`config.mk`:
```
export PLATFORM = ihp-sg13g2
export DESIGN_NAME = alu_nibble_sequencer
export DESIGN_NICKNAME = d
export VERILOG_FILES = /design/src/rtl/alu_nibble_sequencer_pkg.sv /design/src/rtl/alu_nibble_sequencer.sv
export SDC_FILE = /design/constraint.sdc
export NUM_CORES = 1
export LEC_CHECK = 0
export ABC_CLOCK_PERIOD_IN_PS = 1000
export BUFFER_PORTS_ARGS = -buffer_cell sg13g2_buf_2
export CORE_AREA = 17 17 133 148
export CTS_BUF_LIST = sg13g2_buf_4
export DETAILED_ROUTE_END_ITERATION = 16
export DIE_AREA = 0 0 150 165
export PLACE_DENSITY = 0.67
export SYNTH_ARGS = -nofsm -noshare
export SYNTH_HDL_FRONTEND = slang
export SYNTH_SLANG_ARGS = --single-unit
```
`constraint.sdc`:
```
create_clock -name clk -period 1 [get_ports clk]
set_input_delay 0 -clock clk [delete_from_list [all_inputs] [get_ports clk]]
set_output_delay 0 -clock clk [all_outputs]
set_load 0.05 [all_outputs]
```
`src/rtl/alu_nibble_sequencer_pkg.sv`:
```
// Shared types and constants for the nibble-serial 74181 sequencer.
package alu_nibble_sequencer_pkg;

    typedef enum logic [1:0] {
        ST_IDLE   = 2'd0,
        ST_SETTLE = 2'd1,
        ST_DONE   = 2'd2
    } seq_state_e;

    // 74181 function select/mode pair as presented on S[3:0] and M.
    typedef struct packed {
        logic [3:0] s;
        logic       m;
    } alu_fn_t;

    // Common functions (active-high data convention).
    localparam alu_fn_t FN_ADD  = '{s: 4'b1001, m: 1'b0};
    localparam alu_fn_t FN_SUB  = '{s: 4'b0110, m: 1'b0};
    localparam alu_fn_t FN_AND  = '{s: 4'b1011, m: 1'b1};
    localparam alu_fn_t FN_OR   = '{s: 4'b1110, m: 1'b1};
    localparam alu_fn_t FN_XOR  = '{s: 4'b0110, m: 1'b1};
    localparam alu_fn_t FN_ZERO = '{s: 4'b0011, m: 1'b1};

    // Idle value parked on the slice function pins: S = 0, logic mode.
    localparam alu_fn_t FN_IDLE = '{s: 4'b0000, m: 1'b1};

endpackage

```
`src/rtl/alu_nibble_sequencer.sv`:
```
// Drives one external 74181 slice nibble-serially (LS nibble first) to
// perform a WIDTH-bit operation. Each nibble is held for SETTLE_CYCLES
// clocks so the slow combinational slice can settle before its F, CN+4
// and A=B outputs are sampled. The active-low ripple carry is chained
// between nibbles through the alu_cn_n output register.
//
// state     | meaning
// ----------+-----------------------------------------------------------
// ST_IDLE   | waiting for start; slice inputs hold their last value
// ST_SETTLE | nibble idx on the slice; cnt counts settle clocks
// ST_DONE   | one-cycle done pulse; a start here is accepted
module alu_nibble_sequencer
    import alu_nibble_sequencer_pkg::*;
#(
    parameter int WIDTH         = 16,
    parameter int SETTLE_CYCLES = 8
) (
    input  logic             clk,
    input  logic             reset_n,
    input  logic             start,
    input  logic [WIDTH-1:0] op_a,
    input  logic [WIDTH-1:0] op_b,
    input  logic [3:0]       op_s,
    input  logic             op_m,
    input  logic             cin_n,
    output logic             busy,
    output logic             done,
    output logic [WIDTH-1:0] result,
    output logic             cout_n,
    output logic             aeb,
    output logic             zero,
    output logic [3:0]       alu_a,
    output logic [3:0]       alu_b,
    output logic [3:0]       alu_s,
    output logic             alu_m,
    output logic             alu_cn_n,
    input  logic [3:0]       alu_f,
    input  logic             alu_cn4_n,
    input  logic             alu_aeb
);

    localparam int NIB   = WIDTH / 4;
    localparam int IDX_W = (NIB > 1) ? $clog2(NIB) : 1;
    localparam int CNT_W = (SETTLE_CYCLES > 1) ? $clog2(SETTLE_CYCLES) : 1;

    localparam logic [IDX_W-1:0] IDX_LAST = IDX_W'(NIB - 1);
    localparam logic [CNT_W-1:0] CNT_LAST = CNT_W'(SETTLE_CYCLES - 1);

    seq_state_e       state_q,    state_d;
    logic [WIDTH-1:0] a_q,        a_d;
    logic [WIDTH-1:0] b_q,        b_d;
    logic [IDX_W-1:0] idx_q,      idx_d;
    logic [CNT_W-1:0] cnt_q,      cnt_d;
    logic             acc_q,      acc_d;
    logic [WIDTH-1:0] result_q,   result_d;
    logic             cout_n_q,   cout_n_d;
    logic             aeb_q,      aeb_d;
    logic             zero_q,     zero_d;
    logic             busy_q,     busy_d;
    logic             done_q,     done_d;
    logic [3:0]       alu_a_q,    alu_a_d;
    logic [3:0]       alu_b_q,    alu_b_d;
    logic [3:0]       alu_s_q,    alu_s_d;
    logic             alu_m_q,    alu_m_d;
    logic             alu_cn_n_q, alu_cn_n_d;

    logic [IDX_W-1:0] idx_nxt;

    // State, operand latches, counters and every output register.
    always_ff @(posedge clk or negedge reset_n) begin
        if (!reset_n) begin
            state_q    <= ST_IDLE;
            a_q        <= '0;
            b_q        <= '0;
            idx_q      <= '0;
            cnt_q      <= '0;
            acc_q      <= 1'b0;
            result_q   <= '0;
            cout_n_q   <= 1'b1;
            aeb_q      <= 1'b0;
            zero_q     <= 1'b0;
            busy_q     <= 1'b0;
            done_q     <= 1'b0;
            alu_a_q    <= 4'h0;
            alu_b_q    <= 4'h0;
            alu_s_q    <= FN_IDLE.s;
            alu_m_q    <= FN_IDLE.m;
            alu_cn_n_q <= 1'b1;
        end else begin
            state_q    <= state_d;
            a_q        <= a_d;
            b_q        <= b_d;
            idx_q      <= idx_d;
            cnt_q      <= cnt_d;
            acc_q      <= acc_d;
            result_q   <= result_d;
            cout_n_q   <= cout_n_d;
            aeb_q      <= aeb_d;
            zero_q     <= zero_d;
            busy_q     <= busy_d;
            done_q     <= done_d;
            alu_a_q    <= alu_a_d;
            alu_b_q    <= alu_b_d;
            alu_s_q    <= alu_s_d;
            alu_m_q    <= alu_m_d;
            alu_cn_n_q <= alu_cn_n_d;
        end
    end

    // Next-state, settle timing, nibble mux and result assembly.
    always_comb begin
        state_d    = state_q;
        a_d        = a_q;
        b_d        = b_q;
        idx_d      = idx_q;
        cnt_d      = cnt_q;
        acc_d      = acc_q;
        result_d   = result_q;
        cout_n_d   = cout_n_q;
        aeb_d      = aeb_q;
        zero_d     = zero_q;
        busy_d     = busy_q;
        done_d     = 1'b0;
        alu_a_d    = alu_a_q;
        alu_b_d    = alu_b_q;
        alu_s_d    = alu_s_q;
        alu_m_d    = alu_m_q;
        alu_cn_n_d = alu_cn_n_q;
        idx_nxt    = idx_q + 1'b1;

        case (state_q)
            ST_IDLE, ST_DONE: begin
                state_d = ST_IDLE;
                if (start) begin
                    a_d        = op_a;
                    b_d        = op_b;
                    alu_a_d    = op_a[3:0];
                    alu_b_d    = op_b[3:0];
                    alu_s_d    = op_s;
                    alu_m_d    = op_m;
                    alu_cn_n_d = cin_n;
                    idx_d      = '0;
                    cnt_d      = '0;
                    acc_d      = 1'b1;
                    busy_d     = 1'b1;
                    state_d    = ST_SETTLE;
                end
            end

            ST_SETTLE: begin
                if (cnt_q != CNT_LAST) begin
                    cnt_d = cnt_q + 1'b1;
                end else begin
                    // Capture edge: slice outputs have settled for this nibble.
                    result_d[{idx_q, 2'b00} +: 4] = alu_f;
                    acc_d = acc_q & alu_aeb;
                    if (idx_q != IDX_LAST) begin
                        // Carry into the next nibble comes straight from CN+4;
                        // it is chained in logic mode too, where F ignores it.
                        idx_d      = idx_nxt;
                        cnt_d      = '0;
                        alu_a_d    = a_q[{idx_nxt, 2'b00} +: 4];
                        alu_b_d    = b_q[{idx_nxt, 2'b00} +: 4];
                        alu_cn_n_d = alu_cn4_n;
                    end else begin
                        cout_n_d = alu_cn4_n;
                        aeb_d    = acc_q & alu_aeb;
                        zero_d   = (result_d == '0);
                        busy_d   = 1'b0;
                        done_d   = 1'b1;
                        state_d  = ST_DONE;
                    end
                end
            end

            default: begin
                state_d = ST_IDLE;
                busy_d  = 1'b0;
            end
        endcase
    end

    assign busy     = busy_q;
    assign done     = done_q;
    assign result   = result_q;
    assign cout_n   = cout_n_q;
    assign aeb      = aeb_q;
    assign zero     = zero_q;
    assign alu_a    = alu_a_q;
    assign alu_b    = alu_b_q;
    assign alu_s    = alu_s_q;
    assign alu_m    = alu_m_q;
    assign alu_cn_n = alu_cn_n_q;

endmodule

```
==> flow_metrics.tcl, run 1 <==
set metrics [dict create \
    status "finished with violations" \
    violations "max-fanout violations" \
    fin_crit_ns 0.998 \
    setup_violations 0 \
    drv_slew 0 \
    final_antenna_net_count 0 \
    fin_area_sq_mm 0.00832 \
    endpoint_kind "flop" \
    cts_tree "done" \
    drv_fanout 1 \
    relSlewSlack_pct 91.8 \
    syn-num-nets 302 \
    top_layer "Metal5" \
    gp_congestion 0.501 \
    cts_buffers 17 \
    yosysTopAreaCell "dfrbpq_1" \
    wl_per_cell_microns 25.8 \
    core-area_sq_mm 0.0149 \
    rows 34 \
    synth_common_cells "dfrbpq_1 (75), mux2_1 (55), o21ai_1 (17)" \
    clock_sinks 75 \
    clk_path_buf_depth 2 \
    syn_inst 255 \
    wl_microns 11600 \
    vias_per_cell 5.49 \
    ys_types 27 \
    ys_top_cells_by_area "dfrbpq_1 (60%), mux2_1 (16%), mux4_1 (5.0%)" \
    htree_levels 4 \
    drt_iter0_markers 134 \
    skew_ns 0.00956 \
    place_area_sq_mm 0.00703 \
    grt_usage_pct 6.53 \
    ir_drop_uv 13600 \
    synth_top_area_share_pct 60.4 \
    die_h_microns 165 \
    wl_metal2_microns 6460 \
    clkTransAtPathRegs_ns 0.05 \
    cp_max_fo 8 \
    rsz0062_at_grt "true" \
    taps 0 \
    power.leakage_nw 479 \
    initial_core_util_pct 40.9 \
    drive_gt1_share_pct 33.3 \
    dieArea_sq_mm 0.0248 \
    syn_to_final_growth_pct 36.7 \
    post-route-period-util_pct 99.8 \
    grt_pass1_vias 2700 \
    worst_setup_path_start_kind "flop" \
    fin_cells 451 \
    hpwlAfterDp_microns 8450 \
    io_buffers 81 \
    cap_violations 0 \
    die_w_microns 150 \
    power-per-cell-area_mw_per_mm2 1440 \
    synth_area_sq_mm 0.00609 \
    cp_data_required_time_ns 1.15 \
    pin_count 82 \
    remaining_drc_errors 0 \
    path_class "flop to flop" \
    antennaDiodeCount 0 \
    gr-total-overflow 0 \
    postSynthAreaPerCell_sq_um 23.9 \
    arrival_ns 1.15 \
    hp-class "input pin to flop" \
    root_buffer "buf_4" \
    synth_flop_cell "dfrbpq_1" \
    ys_warn_count 1 \
    grt_pass1_wl_microns 17800 \
    dr_wl_metal4_microns 173 \
    fin_hold_ws_ns 0.219 \
    tightest_slew_ns 0.206 \
    vias 2477 \
    clkLatencyLatePin_ns 0.29 \
    first_pass_iters 4 \
    yosysSeqAreaShare_pct 60.4 \
    place_ws_ns -0.0855 \
    max_freq_mhz 1000 \
    grt_max_degree 17 \
    synth-seq-cells 75 \
    yosysMostFrequentCell "dfrbpq_1" \
    route.metal3.wl_microns 4920 \
    final.setup.worst_slack_ns 0.00223 \
    final_hold_viol_count 0 \
    antenna_found_initial 0 \
    fin_nets 485 \
    dp.cells 364 \
]
kinds of logic (layout without fill, tap and decap cells):
kind of cell	after synthesis	in the layout	synth area share, %
AOI/OAI and AO/OA	36	36	5.51
muxes	63	63	21.4
and+or+nand+nor	60	60	8.79
DFF	75	75	60.4
buffers and inverters	21	217	3.93
registers in the layout (all words and copies together), names as in the netlist, 3 cells and up:
name	count
result	16
alu_s	4
alu_b	4
b_q	16
cnt_q	3
a_q	16
alu_a	4
metrics by stage:
stage | utilization [%] | setup TNS [ns] | total power, mW
after floorplan | - | -0.0000728 | 9.30
after global placement | 47.3 | -0.0801 | 10.3
after detailed placement | 47.3 | -0.113 | 10.4
after CTS | 55.0 | 0 | 11.9
after global routing | 56.0 | -0.222 | 12.6
final | 56.0 | 0 | 12.0
final cells by class:
cell class | instances | area [sq um]
Fill cell | 765 | 6550
Inverter | 5 | 27.2
Sequential cell | 75 | 3690
Multi-Input combinational cell | 159 | 2240
Clock buffer | 17 | 247
Timing Repair Buffer | 180 | 2040
Clock inverter | 15 | 81.6
metal layers:
metal   vias to the layer above  track usage, %
Metal2                     1107            16.4
Metal4                        2           0.167
Metal5                        -               0
Metal3                       21            10.2
Metal1                     1347               -
power by group:
group | switching [mW] | internal (mW)
registers | 0.515 | 5.95
logic | 2.12 | 2.00
clock network | 0.718 | 0.664
final timing paths:
path	start	endpoint	slack, ns	depth (start not counted)
min reg2reg	alu_b[3]	alu_b[3]	0.29	2
max reg2reg	state_q[0]	alu_b[1]	0.002	6
min in group asynchronous	reset_n	busy	0.34	2
min	alu_cn4_n	cout_n	0.22	3
max	state_q[0]	alu_b[1]	0.002	6
max in group asynchronous	reset_n	a_q[0]	0.27	4
critical path: stages, from the launching register on:
cell	delay (ns)
dfrbpq_1	0.19
nor2b_2	0.14
buf_1	0.10
a21oi_2	0.05
or2_2	0.18
buf_8	0.10
o21ai_1	0.09
timing repair:
item,in CTS,in global routing
setup endpoints to repair,13,70
hold buffers,46,0
pin swaps,1,9
endpoints found under the hold margin,69,0
gates resized for setup,7,17
setup buffers,2,7
placed cells by master (no fill, tap or decap), drive strengths merged:
| cell type | instances |
|---|---|
| a21o | 2 |
| a21oi | 16 |
| a22oi | 1 |
| and2 | 10 |
| and3 | 1 |
| buf | 151 |
| dfrbpq | 75 |
| dlygate4sd3 | 46 |
| inv | 20 |
| mux2 | 55 |
| mux4 | 8 |
| nand2 | 14 |
| nand2b | 5 |
| nand3 | 2 |
| nand3b | 1 |
| nor2 | 12 |
| nor2b | 2 |
| nor3 | 4 |
| nor4 | 5 |
| o21ai | 17 |
| or2 | 4 |
(Power assumes the default switching activity.)
==> inputs of run 2 (changes only) <==
ABC_CLOCK_PERIOD_IN_PS = 1100   (was 1000)
PLACE_DENSITY = default   (was 0.67)
clock period = 1.1 ns   (was 1 ns; I/O delays follow)
==> run 2 against run 1 <==
  * The flow still finishes with violations (max-fanout violations)
  * Sequential share of layout area grew 0.95 points
  * Highest routed layer is now Metal4
  * Clock skew shrank 0.0043 ns
  * Design area shrank 2.5%
==> flow_metrics.tcl, run 2 (synthesized netlist as in run 1, its figures left out) <==
set metrics [dict create \
    tightest_slew_ns 0.229 \
    setup_violations 0 \
    dr_wl_metal4_microns 105 \
    cp_max_fo 7 \
    final_antenna_net_count 0 \
    path_common_cell "nor2_1" \
    multi_input_area_sq_mm 0.00220 \
    clk_path_buf_depth 2 \
    cp_data_required_time_ns 1.26 \
    grt_usage_pct 6.32 \
    fin_nets 476 \
    vias 2387 \
    drv_fanout 1 \
    clock_sinks 75 \
    grt_max_degree 17 \
    fin_hold_ws_ns 0.210 \
    initial_core_util_pct 40.9 \
    grt_pass1_vias 2661 \
    path_class "flop to flop" \
    cp_top_family "simple AND/OR/NAND/NOR gates" \
    r2r-start "state_q[0]" \
    critical_path_depth 7 \
    hpwlAfterDp_microns 8320 \
    cp_slowest_cell "dfrbpq_2" \
    antenna_found_initial 0 \
    power-per-cell-area_mw_per_mm2 1320 \
    ir_drop_uv 15200 \
    cap_violations 0 \
    path_cells "nor2b_2 -> nand2_2 -> nor2_1 -> buf_8 -> buf_1 -> nor2_1 -> a21oi_1" \
    pin_count 82 \
    power.leakage_nw 486 \
    worst_setup_path_start_kind "flop" \
    die_w_microns 150 \
    final.setup.worst_slack_ns 0.0726 \
    final_cell_mix "buf_2 (93), dfrbpq_1 (73), mux2_1 (55)" \
    gp_congestion 0.497 \
    remaining_drc_errors 0 \
    arrival_ns 1.19 \
    vias_per_cell 5.53 \
    rows 34 \
    route.metal3.wl_microns 4860 \
    place_ws_ns 0.0233 \
    core-area_sq_mm 0.0149 \
    post-route-period-util_pct 93.4 \
    grt_pass1_wl_microns 17400 \
    final_hold_viol_count 0 \
    clkTransAtPathRegs_ns 0.04 \
    wl_microns 11300 \
    gr-total-overflow 0 \
    crit_path_end "cout_n" \
    syn_to_final_growth_pct 33.2 \
    regArea_sq_mm 0.00368 \
    drv_slew 0 \
    io_buffers 81 \
    wl_metal2_microns 6320 \
    cts_tree "done" \
    root_buffer "buf_4" \
    crit_start "state_q[0]" \
    relSlewSlack_pct 90.9 \
    place_area_sq_mm 0.00701 \
    cts_buffers 17 \
    max_freq_mhz 973 \
    first_pass_iters 4 \
    clkLatencyLatePin_ns 0.28 \
    nFillCells 783 \
    r2r_slack_ns 0.07 \
    dieArea_sq_mm 0.0248 \
    wl_per_cell_microns 26.1 \
    die_h_microns 165 \
    drive_gt1_share_pct 30.1 \
    fin_crit_ns 1.03 \
    rr_endpoint "cout_n" \
    htree_levels 4 \
    fin_total_pwr_mw 10.7 \
    status "finished with violations" \
    taps 0 \
    hp-class "input pin to flop" \
    drt_iter0_markers 106 \
    skew_ns 0.00526 \
    path_buf_inv 2 \
    slowest_delay_ns 0.20 \
    fin_area_sq_mm 0.00811 \
    endpoint_kind "flop" \
    violations "max-fanout violations" \
    final_common_cell "buf_2" \
    reg2regPathDepth 7 \
    antennaDiodeCount 0 \
]
run 2: cell count changes in the layout (fill, tap and decap cells not counted), moves of 2 or more:
cell,delta
buf_2,-4
a21oi_1,+2
inv_1,-10
dfrbpq_1,+9
a21oi_2,-2
buf_8,-2
buf_1,-3
dfrbpq_2,-9
run 2: metrics by stage:
step / TNS (ns) / util [%] / instances
floorplan: 0 / - / 255
global placement: 0 / 47.1 / 361
detailed placement: 0 / 47.1 / 361
CTS: 0 / 54.0 / 429
global route: -0.00294 / 54.6 / 432
finish: 0 / 54.6 / 432
run 2: timing repair:
action                                  in CTS  in global routing
endpoints found under the setup margin       0                 28
resized for setup                            0                 11
hold buffers                                46                  0
hold endpoints to repair                    69                  0
setup buffers                                0                  3
run 2: worst min path at each step:
| stage | startpoint | end | slack (ns) | cells after the start |
|---|---|---|---|---|
| after floorplan | op_m | alu_m | 0.07 | 1 |
| final | op_m | alu_m | 0.21 | 3 |
| after global routing | op_m | alu_m | 0.20 | 3 |
| after detailed placement | op_m | alu_m | 0.14 | 2 |
| after CTS | op_m | alu_m | 0.20 | 3 |
| after global placement | op_m | alu_m | 0.13 | 2 |
run 2: layer usage:
metal | global-route usage, % | share of wire, %
Metal4 | 0 | 0.93
Metal2 | 15.9 | 56
Metal3 | 10.0 | 43
Metal5 | 0 | 0
run 2: layout make-up:
type / count / area share, %
Clock buffer: 17 / 3.04
Clock inverter: 5 / 0.336
Inverter: 5 / 0.336
Multi-Input combinational cell: 159 / 27.1
Sequential cell: 75 / 45.3
Timing Repair Buffer: 171 / 23.8
run 2: report_power, final:
group / switching (mW) / internal (mW) / total (mW)
clock network: 0.605 / 0.576 / 1.18
registers: 0.487 / 5.38 / 5.87
logic: 1.87 / 1.77 / 3.65
total: 2.96 / 7.73 / 10.7
run 2: tightest hold or removal path, cell delays in order:
cell and delay, ns:
dlygate4sd3_1 0.34, buf_2 0.07, a21oi_1 0.04
==> inputs of run 3 (changes only) <==
CORE_AREA = 17 17 129 143   (was 17 17 133 148)
CTS_BUF_LIST = sg13g2_buf_8 sg13g2_buf_16   (was sg13g2_buf_4)
DIE_AREA = 0 0 146 160   (was 0 0 150 165)
PLACE_DENSITY = 0.69   (was default)
==> run 3 against run 2 <==
  * The run still ends with max-fanout violations unresolved
  * Global-route usage up 0.78 points
  * Utilization up 9.2 points
  * Clock power increased to 2.6 times the previous value
  * Largest power group unchanged
  * Die area is 5.6% lower
  * Critical path type unchanged
  * Sequential share of layout area shrank 2.5 points
  * Clock skew decreased by 0.00054 ns
  * Critical path depth did not move
  * Sequential cell count unchanged
  * Routed wire length grew 2.5%
  * Via count rose by 2.1%
==> flow_metrics.tcl, run 3 (synthesized netlist as in run 1, its figures left out) <==
set metrics [dict create \
    status "finished with violations" \
    violations "max-fanout violations" \
    clock_sinks 75 \
    drt_iter0_markers 87 \
    cp_data_required_time_ns 1.27 \
    rows 32 \
    place_area_sq_mm 0.00698 \
    postCtsSetupRepairBufs 0 \
    worst_setup_path_start_kind "flop" \
    vias_per_cell 5.68 \
    fin_crit_ns 1.04 \
    die_w_microns 146 \
    internal_power_mw 9.32 \
    fin_nets 473 \
    top_usage_layer "Metal2" \
    endpoint_kind "flop" \
    initial_core_util_pct 45.2 \
    metal3_usage_pct 11.5 \
    die_h_microns 160 \
    final_cell_mix "buf_2 (92), dfrbpq_1 (74), mux2_1 (55)" \
    ir_drop_uv 24200 \
    cts_tree "done" \
    wl_per_cell_microns 27.0 \
    r2r_slack_ns 0.06 \
    taps 0 \
    post-route-period-util_pct 94.7 \
    root_buffer "buf_8" \
    final.setup.worst_slack_ns 0.0588 \
    cp_max_fo 8 \
    path_class "flop to flop" \
    dieArea_sq_mm 0.0234 \
    pin_count 82 \
    power_frac_clock_pct 24.4 \
    tightest_slew_ns 0.233 \
    grt_pass1_vias 2752 \
    swShare_pct 25.9 \
    drv_fanout 1 \
    grt_usage_pct 7.10 \
    fin_total_pwr_mw 12.6 \
    gp_congestion 0.523 \
    use_metal2_pct 17.4 \
    fin_area_sq_mm 0.00859 \
    cap_violations 0 \
    post-route-util_pct 63.8 \
    fin_cells 429 \
    setup_violations 0 \
    antennaDiodeCount 0 \
    final_hold_viol_count 0 \
    first_pass_iters 4 \
    clk_path_buf_depth 2 \
    final_common_cell "buf_2" \
    power.leakage_nw 390 \
    final_antenna_net_count 0 \
    cts_buffers 17 \
    io_buffers 81 \
    power-per-cell-area_mw_per_mm2 1470 \
    vias 2436 \
    grt_pass1_wl_microns 18500 \
    max_freq_mhz 960 \
    gr-total-overflow 0 \
    drv_slew 0 \
    grt_use_metal4_pct 0.177 \
    dp.cells 361 \
    nFillCells 616 \
    p_seq_share_pct 46.8 \
    syn_to_final_growth_pct 41.1 \
    switching_power_mw 3.26 \
    arrival_ns 1.21 \
    antenna_found_initial 0 \
    comb_power_share_pct 28.8 \
    clkLatencyLatePin_ns 0.29 \
    drive_gt1_share_pct 30.1 \
    htree_levels 4 \
    clkTransAtPathRegs_ns 0.03 \
    hpwlAfterDp_microns 8480 \
    wl_microns 11600 \
    skew_ns 0.00471 \
    remaining_drc_errors 0 \
    grt_max_degree 17 \
    relSlewSlack_pct 90.7 \
    core-area_sq_mm 0.0135 \
    place_ws_ns 0.0195 \
    hp-class "input pin to flop" \
]
## run 3: cell types whose count changed in the layout (fill, tap and decap cells not counted), sizes merged
cell and change:
buf -3
## run 3: critical path, stage by stage, from the launching register on
cell and delay, ns:
dfrbpq_1 0.19, and3_2 0.20, nand2_2 0.12, nor2_1 0.11, buf_8 0.11, buf_1 0.08
nor2_1 0.04, a21oi_1 0.06
## run 3: path summary, 6_finish.rpt
check | start | endpoint | cells past startpoint
worst max-delay path | cnt_q[2] | cout_n | 7
worst min-delay path | op_m | alu_m | 3
worst max register to register | cnt_q[2] | cout_n | 7
worst min register to register | alu_b[3] | alu_b[3] | 2
max in group asynchronous | reset_n | result[14] | 4
min in group asynchronous | reset_n | alu_s[0] | 2
## run 3: power groups by stage
stage | sequential (mW) | combinational (mW) | clock [mW]
2_1_floorplan | 6.54 | 1.87 | 0
3_3_place_gp | 5.89 | 3.41 | 0
3_5_place_dp | 5.91 | 3.47 | 0
4_1_cts | 5.89 | 3.58 | 3.12
5_1_grt | 6.02 | 3.91 | 3.24
6_report | 5.89 | 3.62 | 3.07
## run 3: repair_timing
action                     in CTS  in global routing
hold buffers                   46                  0
gates resized for setup         0                 15
hold endpoints to repair       69                  0
setup endpoints to repair       0                 26
## run 3: final cells by class
type	count	area, sq um	area share (%)
Sequential cell	75	3680	42.8
Multi-Input combinational cell	159	2220	25.8
Timing Repair Buffer	168	1890	22.0
Clock inverter	5	27.2	0.317
Inverter	5	27.2	0.317
Clock buffer	17	749	8.73
## run 3: through the flow
step                      setup TNS (ns)  hold WS [ns]
after global routing           -0.000653         0.199
final                                  0         0.210
after floorplan                        0        0.0721
after CTS                              0         0.178
after global placement                 0         0.131
after detailed placement               0         0.148
## run 3: per-layer routing
layer   share of wire, %  wire length, microns
Metal5                 0                     0
Metal4               2.2                   259
Metal3                46                  5330
Metal2                52                  5970
